[src/rtl/seq_mult_nxn.sv]
// Sequential A_W x A_W multiplier built around a single DIG_W x DIG_W partial multiplier.
// A control FSM walks every digit pair, shift-accumulates the partial products, then applies the sign.
module seq_mult_nxn #(
   parameter int A_W   = 8,
   parameter int DIG_W = 4
) (
   input  logic               clk,
   input  logic               reset_a,
   input  logic               start,
   input  logic               signed_mode,
   input  logic [A_W-1:0]     data_a,
   input  logic [A_W-1:0]     data_b,
   output logic [2*A_W-1:0]   product,
   output logic               busy,
   output logic               done,
   output logic               err,
   output logic [1:0]         state_out
);

   localparam int N_DIG  = A_W / DIG_W;
   localparam int N_STEP = N_DIG * N_DIG;
   localparam int CNT_W  = $clog2(N_STEP);
   localparam int P_W    = 2 * A_W;
   localparam logic [CNT_W-1:0] LAST = CNT_W'(N_STEP - 1);

   generate
      if (A_W % DIG_W != 0) begin : g_bad_width
         $error("seq_mult_nxn: A_W must be a multiple of DIG_W");
      end
      if (N_DIG < 2) begin : g_bad_digits
         $error("seq_mult_nxn: A_W/DIG_W must be at least 2");
      end
   endgenerate

   typedef enum logic [1:0] {
      IDLE = 2'd0,
      CALC = 2'd1,
      FIX  = 2'd2,
      DONE = 2'd3
   } state_t;

   state_t             state, state_nxt;
   logic [A_W-1:0]     a_mag, b_mag;
   logic               neg;
   logic [P_W-1:0]     acc;
   logic [CNT_W-1:0]   count;

   // Most-negative input wraps to 2^(A_W-1), which is still correct as an unsigned magnitude.
   function automatic logic [A_W-1:0] magnitude(input logic [A_W-1:0] v, input logic sgn);
      return (sgn && v[A_W-1]) ? (~v + 1'b1) : v;
   endfunction

   function automatic logic [P_W-1:0] partial_term(input logic [A_W-1:0] a,
                                                   input logic [A_W-1:0] b,
                                                   input logic [CNT_W-1:0] cnt);
      int                 i, j;
      logic [DIG_W-1:0]   da, db;
      logic [2*DIG_W-1:0] pp;
      i  = int'(cnt) / N_DIG;
      j  = int'(cnt) % N_DIG;
      da = DIG_W'(a >> (i * DIG_W));
      db = DIG_W'(b >> (j * DIG_W));
      pp = {{DIG_W{1'b0}}, da} * {{DIG_W{1'b0}}, db};
      return P_W'(pp) << ((i + j) * DIG_W);
   endfunction

   function automatic logic [P_W-1:0] apply_sign(input logic [P_W-1:0] v, input logic n);
      return n ? (~v + 1'b1) : v;
   endfunction

   always_ff @(posedge clk) begin
      if (reset_a) state <= IDLE;
      else         state <= state_nxt;
   end

   // Any start request restarts the calculation, whether it is a fresh job or an abort.
   always_comb begin
      state_nxt = IDLE;
      case (state)
         IDLE:    state_nxt = start ? CALC : IDLE;
         CALC:    state_nxt = start ? CALC : ((count == LAST) ? FIX : CALC);
         FIX:     state_nxt = start ? CALC : DONE;
         DONE:    state_nxt = start ? CALC : IDLE;
         default: state_nxt = IDLE;
      endcase
   end

   always_comb begin
      busy      = (state == CALC) || (state == FIX);
      done      = (state == DONE);
      state_out = state;
   end

   always_ff @(posedge clk) begin
      if (reset_a) begin
         product <= '0;
         err     <= 1'b0;
         acc     <= '0;
         count   <= '0;
         a_mag   <= '0;
         b_mag   <= '0;
         neg     <= 1'b0;
      end else if (start) begin
         a_mag <= magnitude(data_a, signed_mode);
         b_mag <= magnitude(data_b, signed_mode);
         neg   <= signed_mode & (data_a[A_W-1] ^ data_b[A_W-1]);
         acc   <= '0;
         count <= '0;
         err   <= (state == CALC) || (state == FIX);
      end else begin
         case (state)
            CALC: begin
               acc   <= acc + partial_term(a_mag, b_mag, count);
               count <= (count == LAST) ? '0 : count + 1'b1;
            end
            FIX:     product <= apply_sign(acc, neg);
            default: ;
         endcase
      end
   end

endmodule

[config.mk]
export PLATFORM = asap7
export DESIGN_NAME = seq_mult_nxn
export DESIGN_NICKNAME = d
export VERILOG_FILES = /design/src/rtl/seq_mult_nxn.sv
export SDC_FILE = /design/constraint.sdc
export NUM_CORES = 1
export LEC_CHECK = 0
export ABC_AREA = 1
export CAP_MARGIN = 40
export CELL_PAD_IN_SITES_DETAIL_PLACEMENT = 0
export CELL_PAD_IN_SITES_GLOBAL_PLACEMENT = 1
export CORE_ASPECT_RATIO = 0.7
export CORE_MARGIN = 2
export CORE_UTILIZATION = 45
export CORNER = BC
export CTS_CLUSTER_SIZE = 40
export DETAILED_ROUTE_END_ITERATION = 6
export DONT_BUFFER_PORTS = 1
export GPL_TIMING_DRIVEN = 1
export PLACE_DENSITY = 0.8
export SLEW_MARGIN = 25
export SYNTH_ARGS = -nofsm -noshare
export SYNTH_HDL_FRONTEND = slang
export SYNTH_SLANG_ARGS = --single-unit
[constraint.sdc]
# times in ps, capacitances in fF
create_clock -name clk -period 510 [get_ports clk]
set_input_delay 51 -clock clk [delete_from_list [all_inputs] [get_ports clk]]
set_output_delay 51 -clock clk [all_outputs]
set_load 1 [all_outputs]
==> out/metrics.csv, run 1 <==
metric;value;unit
outcome;finished, final reports clean;
CTS tree;built;
Peak VDD IR;2420;uV
Internal;0.000258;W
Die Ht;14.5;um
nets@finish;656;
ANT nets after route;0;
RSZ-0062 raised after global routing;no;
Die W;19.1;um
power share of the clock group;0.280;
area occupied by multi-input gates;48.9;sq um
# setup viols final;0;
Reg power frac;0.456;
Mapped Area;71.4;sq um
largest cells by area after synthesis;DFFHQNx1 22%, AOI21x1 8.3%, OAI21x1 8.0%, NAND2x1 7.4%, NOR2x1 7.0%;
pin count of the biggest net entering global routing;29;
M2 Use GR;0.165;
routed wire length;1370;um
Area Overhead vs Synth;3.17;%
vias in the first global route;4481;
global-route wire length before repair;2240;um
Synth top area share;0.221;
fmax;2.06;GHz
slowest CP cell;DFFHQNx2;
Ys Warns;1;
share of cells above drive strength 1;0.234;
Synth area leader;DFFHQNx1;
power share of the combinational group;0.263;
global route hottest layer;M2;
Sequential cell area;15.8;sq um
Worst R2R End;acc[14];
Max Slew Vio Count;0;
commonest non-fill, non-tap cell in the layout;INVx1;
CP Capture Type;register;
wire per inst;1.94;um
clock root buffer;BUFx4;
GR Overflow Total;0;
Setup CP Type;register to register;
switching power;0.000122;W
1st-pass router iterations;4;
Skew-Pair Late Insertion Delay;46;ps
Post-Syn Nets;660;
n_diodes;0;
final hold vios;0;
worst setup path start;count[0];
MaxCap Viol Count;0;
GRT Total Usage;0.0601;
TritonCTS buffer count;5;
initial core utilization;0.465;
Vias/cell;7.04;
Synth Register Bits;54;
die area;277;sq um
initial DRC count;112;
clk slew on worst S/H paths;23;ps
worst-path fanout max;9;
Top FF cell, synth;DFFHQNx1;
Crit path depth;20;
CP peak stage delay;53;ps
sequential-to-total area share from yosys stat;0.221;
worst path arrival time;521;ps
R2R Setup Slk;26;ps
# DRC;0;
cells on worst reg2reg path;20;
post-layout minimum cycle time;484;ps
IO Pins;41;
CP cell instances;BUFx3, NAND2x1, NAND2x2, NOR2x1, NAND2x2, NAND2x1, XOR2x2, FAx1, INVx1, FAx1, INVx1, NAND2x1, FAx1, FAx1, INVx1, FAx1, NOR3x1, NOR2x1, AOI21x1, AOI21x1;
Synth Instances;632;
Rows;38;
GR Layer Usage M4;0.0162;
crit path launch type;register;
Worst R2R Start;count[0];
most frequent cells in the layout;108 x INVx1, 60 x NAND2x1, 57 x NOR2x1;
Yosys cell types;34;
Synth async-reset ratio;0;
Top Family by Delay on Critical Path;adder cells;
Setup TNS;0;ps
final hold slack;4.09;ps
number of H-tree levels;2;
Worst EP required;546;ps
clk_skew;3.83;ps
CTS max path bufs;2;
max_slew headroom;0.612;
IO buf count;0;
crit-path most repeated cell;FAx1;
Pleak;49.2;nW
core area;153;sq um
slew at the pin with the worst max-slew slack;124;ps
part of the cycle the worst path needs;0.950;
DR vias;4965;
Fill cells;811;
GR Layer Usage M3;0.0998;
PwrDens;5160;nW/um^2
WP buf/inv;4;
hold crit path type;primary input to register;
number of clock sinks;54;
Worst Setup EP;acc[14];
sw frac;0.320;
synthesized area per cell;0.113;sq um
hpwl dp;1180;um
Placer Congestion;0.557;
-- layer usage --
layer | vias to the layer above | part of all wire | routed length, um
M1 | 2021 | - | -
M2 | 2681 | 0.47 | 649
M3 | 234 | 0.41 | 556
M4 | 29 | 0.091 | 125
M5 | 0 | 0.026 | 36
M6 | 0 | 0 | 0
M7 | - | 0 | 0
-- cell usage after synthesis, types with 6 or more instances --
cell type  instances
NOR2x2             8
OR2x2              7
AO21x1            37
FAx1               8
DFFHQNx1          54
AOI21x1           51
INVx1            108
OAI21x1           49
XOR2x2            27
OR3x1              7
NOR2x1            57
AO32x1            13
NAND2x2            9
AND2x2            21
BUFx2             15
NAND2x1           60
OA211x2            6
OA21x2            41
AND3x1            18
-- registers in the layout, indices dropped and copies added, names as in the netlist --
register / cells
err: 1
neg: 1
count: 2
a_mag: 8
b_mag: 8
acc: 16
state_out: 2
product: 16
-- worst min path at each step --
| stage | from | to | slack, ps | cells after the start |
|---|---|---|---|---|
| 3_5_place_dp | product[7] | product[7] | 42 | 1 |
| 5_1_grt | data_b[0] | b_mag[0] | 2 | 1 |
| 3_3_place_gp | product[7] | product[7] | 42 | 1 |
| 4_1_cts | data_b[0] | b_mag[0] | 4 | 1 |
| 2_1_floorplan | product[11] | product[11] | 41 | 1 |
| 6_report | data_b[0] | b_mag[0] | 4 | 1 |
-- layout make-up --
type | instances | share of cell area
timing repair buffer | 7 | 0.00792
sequential | 54 | 0.214
clock inverter | 1 | 0.000990
multi-input combinational | 446 | 0.664
clock buffer | 7 | 0.0139
inverter | 114 | 0.0691
tap | 76 | 0.0301
-- worst register-to-register path, stage delays in order, from the launching register on --
cell	delay, ps
DFFHQNx2	53
BUFx3	26
NAND2x1	15
NAND2x2	17
NOR2x1	19
NAND2x2	16
NAND2x1	9
XOR2x2	27
FAx1	38
INVx1	23
FAx1	44
INVx1	16
NAND2x1	18
FAx1	28
FAx1	30
INVx1	14
FAx1	28
NOR3x1	25
NOR2x1	12
AOI21x1	9
AOI21x1	11
-- kinds of logic (layout without fill, tap and decap cells) --
group / count (synthesis) / in the layout / share of synthesized area
AOI/OAI and AO/OA: 205 / 205 / 0.316
buffers and inverters: 132 / 129 / 0.0944
and+or+nand+nor: 199 / 199 / 0.269
xor gates and xnor gates: 33 / 33 / 0.0748
DFF: 54 / 54 / 0.221
adders and majority gates: 9 / 9 / 0.0247
-- per-stage QoR --
stage	utilization	setup WS (ps)	std cells	area [sq um]	total power [W]
2_1_floorplan	-	51.5	632	71.4	0.000271
3_3_place_gp	0.471	16.1	693	72.2	0.000277
3_5_place_dp	0.471	9.39	693	72.2	0.000278
4_1_cts	0.479	6.13	703	73.5	0.000380
5_1_grt	0.480	1.05	705	73.6	0.000391
6_report	0.480	25.6	705	73.6	0.000380
-- power by group through the flow --
| stage | sequential, W | clock [W] | combinational (W) |
|---|---|---|---|
| floorplan | 0.000178 | 0 | 0.0000937 |
| detailed placement | 0.000180 | 0 | 0.0000986 |
| global placement | 0.000180 | 0 | 0.0000977 |
| CTS | 0.000173 | 0.000107 | 0.0000995 |
| global route | 0.000174 | 0.000112 | 0.000105 |
| finish | 0.000173 | 0.000106 | 0.000100 |
-- what timing repair did --
| action | CTS | global route |
|---|---|---|
| setup endpoints to repair | 0 | 10 |
| gates resized for setup | 0 | 1 |
| endpoints found under the hold margin | 5 | 0 |
| hold buffers | 2 | 0 |
| setup buffers | 0 | 2 |
(Power assumes the default switching activity.)
==> inputs of run 2 (changes only) <==
--- a/config.mk
+++ b/config.mk
@@ -9,7 +9,7 @@
 export CAP_MARGIN = 40
 export CELL_PAD_IN_SITES_DETAIL_PLACEMENT = 0
 export CELL_PAD_IN_SITES_GLOBAL_PLACEMENT = 1
-export CORE_ASPECT_RATIO = 0.7
+export CORE_ASPECT_RATIO = 0.75
 export CORE_MARGIN = 2
 export CORE_UTILIZATION = 45
 export CORNER = BC
@@ -18,6 +18,7 @@
 export DONT_BUFFER_PORTS = 1
 export GPL_TIMING_DRIVEN = 1
 export PLACE_DENSITY = 0.8
+export REMOVE_ABC_BUFFERS = 1
 export SLEW_MARGIN = 25
 export SYNTH_ARGS = -nofsm -noshare
 export SYNTH_HDL_FRONTEND = slang
==> run 2 against run 1 <==
Compared with the run above: via count rose by 1.3%; critical path type unchanged; worst hold slack barely moved; highest routed layer unchanged; sequential share of layout area fell by 0.058 points.
==> out/metrics.csv, run 2 (synthesis gave the netlist of run 1 again) <==
metric;value;unit
worst-path fanout max;10;
IO Pins;41;
Highest Signal Layer;M5;
Post-Layout Inst Area;73.8;sq um
Die Ht;14.9;um
global-route wire length before repair;2190;um
MaxCap Viol Count;0;
pin count of the biggest net entering global routing;29;
hold crit path type;primary input to register;
Skew-Pair Late Insertion Delay;46;ps
CP Capture Type;register;
slew at the pin with the worst max-slew slack;123;ps
Core Util, Final;0.484;
initial core utilization;0.468;
routed wire length;1340;um
number of clock sinks;54;
RSZ-0062 raised after global routing;no;
clk_skew;3.31;ps
worst path arrival time;528;ps
Setup CP Type;register to register;
most frequent cells in the layout;108 x INVx1, 60 x NAND2x1, 57 x NOR2x1;
GRT Total Usage;0.0589;
share of cells above drive strength 1;0.233;
1st-pass router iterations;3;
DR vias;5032;
final hold slack;4.07;ps
outcome;finished, final reports clean;
commonest non-fill, non-tap cell in the layout;INVx1;
part of the cycle the worst path needs;0.963;
vias in the first global route;4486;
n_diodes;0;
GR Overflow Total;0;
number of H-tree levels;2;
hpwl dp;1160;um
routed length on M2;621;um
clock root buffer;BUFx4;
Peak VDD IR;2010;uV
crit path launch type;register;
biggest regs;acc x16, product x16;
Rows;39;
IO buf count;0;
fmax;2.04;GHz
PwrDens;5160;nW/um^2
M4 wire len;127;um
# setup viols final;0;
# DRC;0;
nets@finish;657;
Die W;18.5;um
Pleak;49.2;nW
Area Overhead vs Synth;3.35;%
Worst EP required;547;ps
ANT nets after route;0;
placed instance area;72.3;sq um
CTS max path bufs;2;
Placer Congestion;0.565;
die area;276;sq um
final hold vios;0;
CTS tree;built;
wire per inst;1.90;um
core area;152;sq um
post-layout minimum cycle time;491;ps
TritonCTS buffer count;5;
clk slew on worst S/H paths;23;ps
max_slew headroom;0.617;
Max Slew Vio Count;0;
Vias/cell;7.11;
M3 wire len;555;um
initial DRC count;108;
run 2: area by class of cell:
class,count,area [sq um]
clock inverters,1,0.0729
flip-flops and latches,54,15.7
fillers,849,78.6
clock buffers,7,1.02
inverters,114,5.09
multi-input cells,446,48.9
well taps,78,2.27
repair buffers,8,0.671
run 2: power by group:
group          switching, W  internal [W]  total [W]
logic             0.0000615     0.0000394   0.000101
clock network     0.0000537     0.0000533   0.000107
registers        0.00000712      0.000166   0.000173
total              0.000122      0.000259   0.000381
run 2: layer usage:
| layer | track usage | vias to the layer above |
|---|---|---|
| M2 | 0.156 | 2746 |
| M3 | 0.0997 | 232 |
| M6 | 0 | 0 |
| M7 | 0 | - |
| M1 | - | 2022 |
| M5 | 0.0153 | 0 |
| M4 | 0.0170 | 32 |
run 2: path summary, 6_finish.rpt:
| check | from | end | slack, ps | depth (start not counted) |
|---|---|---|---|---|
| max | count[0] | acc[14] | 19 | 20 |
| min | data_b[0] | b_mag[0] | 4 | 1 |
| max reg2reg | count[0] | acc[14] | 19 | 20 |
| min reg2reg | product[7] | product[7] | 43 | 1 |
run 2: what timing repair did:
action | CTS | global route
hold buffers | 2 | 0
resized for setup | 0 | 0
endpoints found under the setup margin | 0 | 10
setup buffers | 0 | 3
hold endpoints to repair | 5 | 0
run 2: per-stage QoR:
stage               total power, W  setup slack [ps]  std cells  TNS (ps)
CTS                       0.000381              10.2        705         0
global placement          0.000278              16.1        695         0
detailed placement        0.000278              9.82        695         0
finish                    0.000381              18.7        708         0
floorplan                 0.000268             -3.82        614     -7.06
global route              0.000392             0.662        708         0
run 2: worst max-delay path: stages (launching register included):
cell	delay [ps]
DFFHQNx1	50
BUFx3	28
NAND2x1	13
NAND2x2	17
NOR2x1	19
NAND2x2	16
NAND2x1	8
XOR2x2	27
FAx1	45
INVx1	22
FAx1	42
INVx1	16
NAND2x1	18
FAx1	27
FAx1	30
INVx1	14
FAx1	27
NOR3x1	25
NOR2x1	12
AOI21x1	9
AOI21x1	11
==> inputs of run 3 (changes only) <==
--- a/config.mk
+++ b/config.mk
@@ -17,9 +17,10 @@
 export DETAILED_ROUTE_END_ITERATION = 6
 export DONT_BUFFER_PORTS = 1
 export GPL_TIMING_DRIVEN = 1
-export PLACE_DENSITY = 0.8
+export PLACE_DENSITY_LB_ADDON = 0.12
 export REMOVE_ABC_BUFFERS = 1
 export SLEW_MARGIN = 25
 export SYNTH_ARGS = -nofsm -noshare
 export SYNTH_HDL_FRONTEND = slang
 export SYNTH_SLANG_ARGS = --single-unit
+export TNS_END_PERCENT = 100
==> run 3 against run 2 <==
Compared with the run above: routed wire length is 5.5% higher; clock skew is 0.94 ps higher; die area stayed put; power is 3.5% lower; critical path depth stayed put; combinational power hardly changed; register-to-register slack better by 5 ps; clock power is 14% lower; count of clock-buffer cells in the layout is 1 lower; non-clock buffer count is 2 higher; largest cell class unchanged; cell area is 0.28% higher.
==> out/metrics.csv, run 3 (synthesis gave the netlist of run 1 again) <==
metric;value;unit
outcome;finished, final reports clean;
IO buf count;0;
RSZ-0062 raised after global routing;no;
die area;276;sq um
GRT Total Usage;0.0622;
Sequential cell area;15.7;sq um
routed wire length;1420;um
sw frac;0.350;
CP peak stage delay;52;ps
most frequent cells in the layout;108 x INVx1, 60 x NAND2x1, 57 x NOR2x1;
crit path launch type;register;
Internal;0.000239;W
number of clock sinks;54;
power share of the combinational group;0.277;
CP Capture Type;register;
ANT nets after route;0;
fmax;2.06;GHz
1st-pass router iterations;4;
switching power;0.000129;W
MaxCap Viol Count;0;
power share of the clock group;0.251;
clock root buffer;BUFx4;
post-layout minimum cycle time;486;ps
cells on worst reg2reg path;20;
worst-path fanout max;10;
TritonCTS buffer count;5;
Setup CP Type;register to register;
n_diodes;0;
biggest regs;acc x16, product x16;
# DRC;0;
Vias/cell;7.08;
slew at the pin with the worst max-slew slack;120;ps
Rows;39;
final hold slack;2.87;ps
Setup TNS;0;ps
Area Overhead vs Synth;3.64;%
PwrDens;4970;nW/um^2
Worst EP required;548;ps
global-route wire length before repair;2260;um
initial DRC count;95;
CTS max path bufs;2;
Hold Path Stages;1;
GR Overflow Total;0;
# setup viols final;0;
share of cells above drive strength 1;0.236;
CTS tree;built;
hpwl dp;1210;um
initial core utilization;0.468;
final hold vios;0;
IO Pins;41;
slowest CP cell;DFFHQNx1;
crit-path most repeated cell;FAx1;
area occupied by multi-input gates;48.9;sq um
Peak VDD IR;1830;uV
wire per inst;1.99;um
hold crit path type;primary input to register;
core area;152;sq um
Max Slew Vio Count;0;
number of H-tree levels;2;
Fill cells;833;
max_slew headroom;0.624;
clk slew on worst S/H paths;24;ps
Die W;18.5;um
part of the cycle the worst path needs;0.953;
Skew-Pair Late Insertion Delay;47;ps
nets@finish;659;
R2R Setup Slk;24;ps
clk_skew;4.25;ps
Pleak;49.3;nW
commonest non-fill, non-tap cell in the layout;INVx1;
Placer Congestion;0.586;
pin count of the biggest net entering global routing;29;
vias in the first global route;4359;
DR vias;5024;
CP cell instances;BUFx4f, NAND2x1, NAND2x2, NOR2x1, NAND2x2, NAND2x1, XOR2x2, FAx1, INVx1, FAx1, INVx1, NAND2x1, FAx1, FAx1, INVx1, FAx1, NOR3x1, NOR2x1, AOI21x1, AOI21x1;
Die Ht;14.9;um
worst path arrival time;524;ps
Reg power frac;0.472;
total power;0.000368;W
-- run 3: critical path, delay by kind of cell, from the launching register on --
kind	cells	cell delay, ps
compound gates	2	20
xor+xnor	1	27
fa+ha+maj	5	169
buf+inv	4	80
flops	1	52
simple gates	8	124
-- run 3: layer usage --
layer,routed length [um],GRT usage,share of wire
M4,125,0.0183,0.088
M2,698,0.177,0.49
M6,0,0,0
M7,0,0,0
M3,555,0.0975,0.39
M5,37,0.0137,0.026
-- run 3: final cells by class --
type                            count  area share
Inverter                          114      0.0688
Clock inverter                      2     0.00631
Tap cell                           78      0.0307
Sequential cell                    54       0.213
Multi-Input combinational cell    446       0.661
Clock buffer                        6     0.00847
Timing Repair Buffer               10      0.0118
-- run 3: power groups by stage --
stage               Sequential, W  Clock (W)  Combinational (W)
global route             0.000174  0.0000987           0.000107
global placement         0.000180          0          0.0000988
floorplan                0.000179          0          0.0000890
detailed placement       0.000180          0          0.0000992
CTS                      0.000173  0.0000949           0.000100
finish                   0.000173  0.0000923           0.000102
-- run 3: path summary, 6_finish.rpt --
| kind | startpoint | endpoint |
|---|---|---|
| worst min register to register | product[7] | product[7] |
| worst min-delay path | data_a[0] | a_mag[0] |
| worst max register to register | count[0] | acc[14] |
| worst max-delay path | count[0] | acc[14] |
-- run 3: stage by stage --
step	util	cells	instance area (sq um)	worst slack, ps
6_report	0.485	710	74.0	23.9
3_5_place_dp	0.474	695	72.3	7.44
5_1_grt	0.485	710	74.0	0.0728
4_1_cts	0.482	705	73.5	6.85
3_3_place_gp	0.474	695	72.3	9.72
2_1_floorplan	-	614	69.7	-3.82
-- run 3: what timing repair did --
item                                   in CTS  in global routing
setup buffers                               0                  5
gates resized for setup                     0                  1
hold buffers                                2                  0
setup endpoints to repair                   0                 10
endpoints found under the hold margin       5                  0
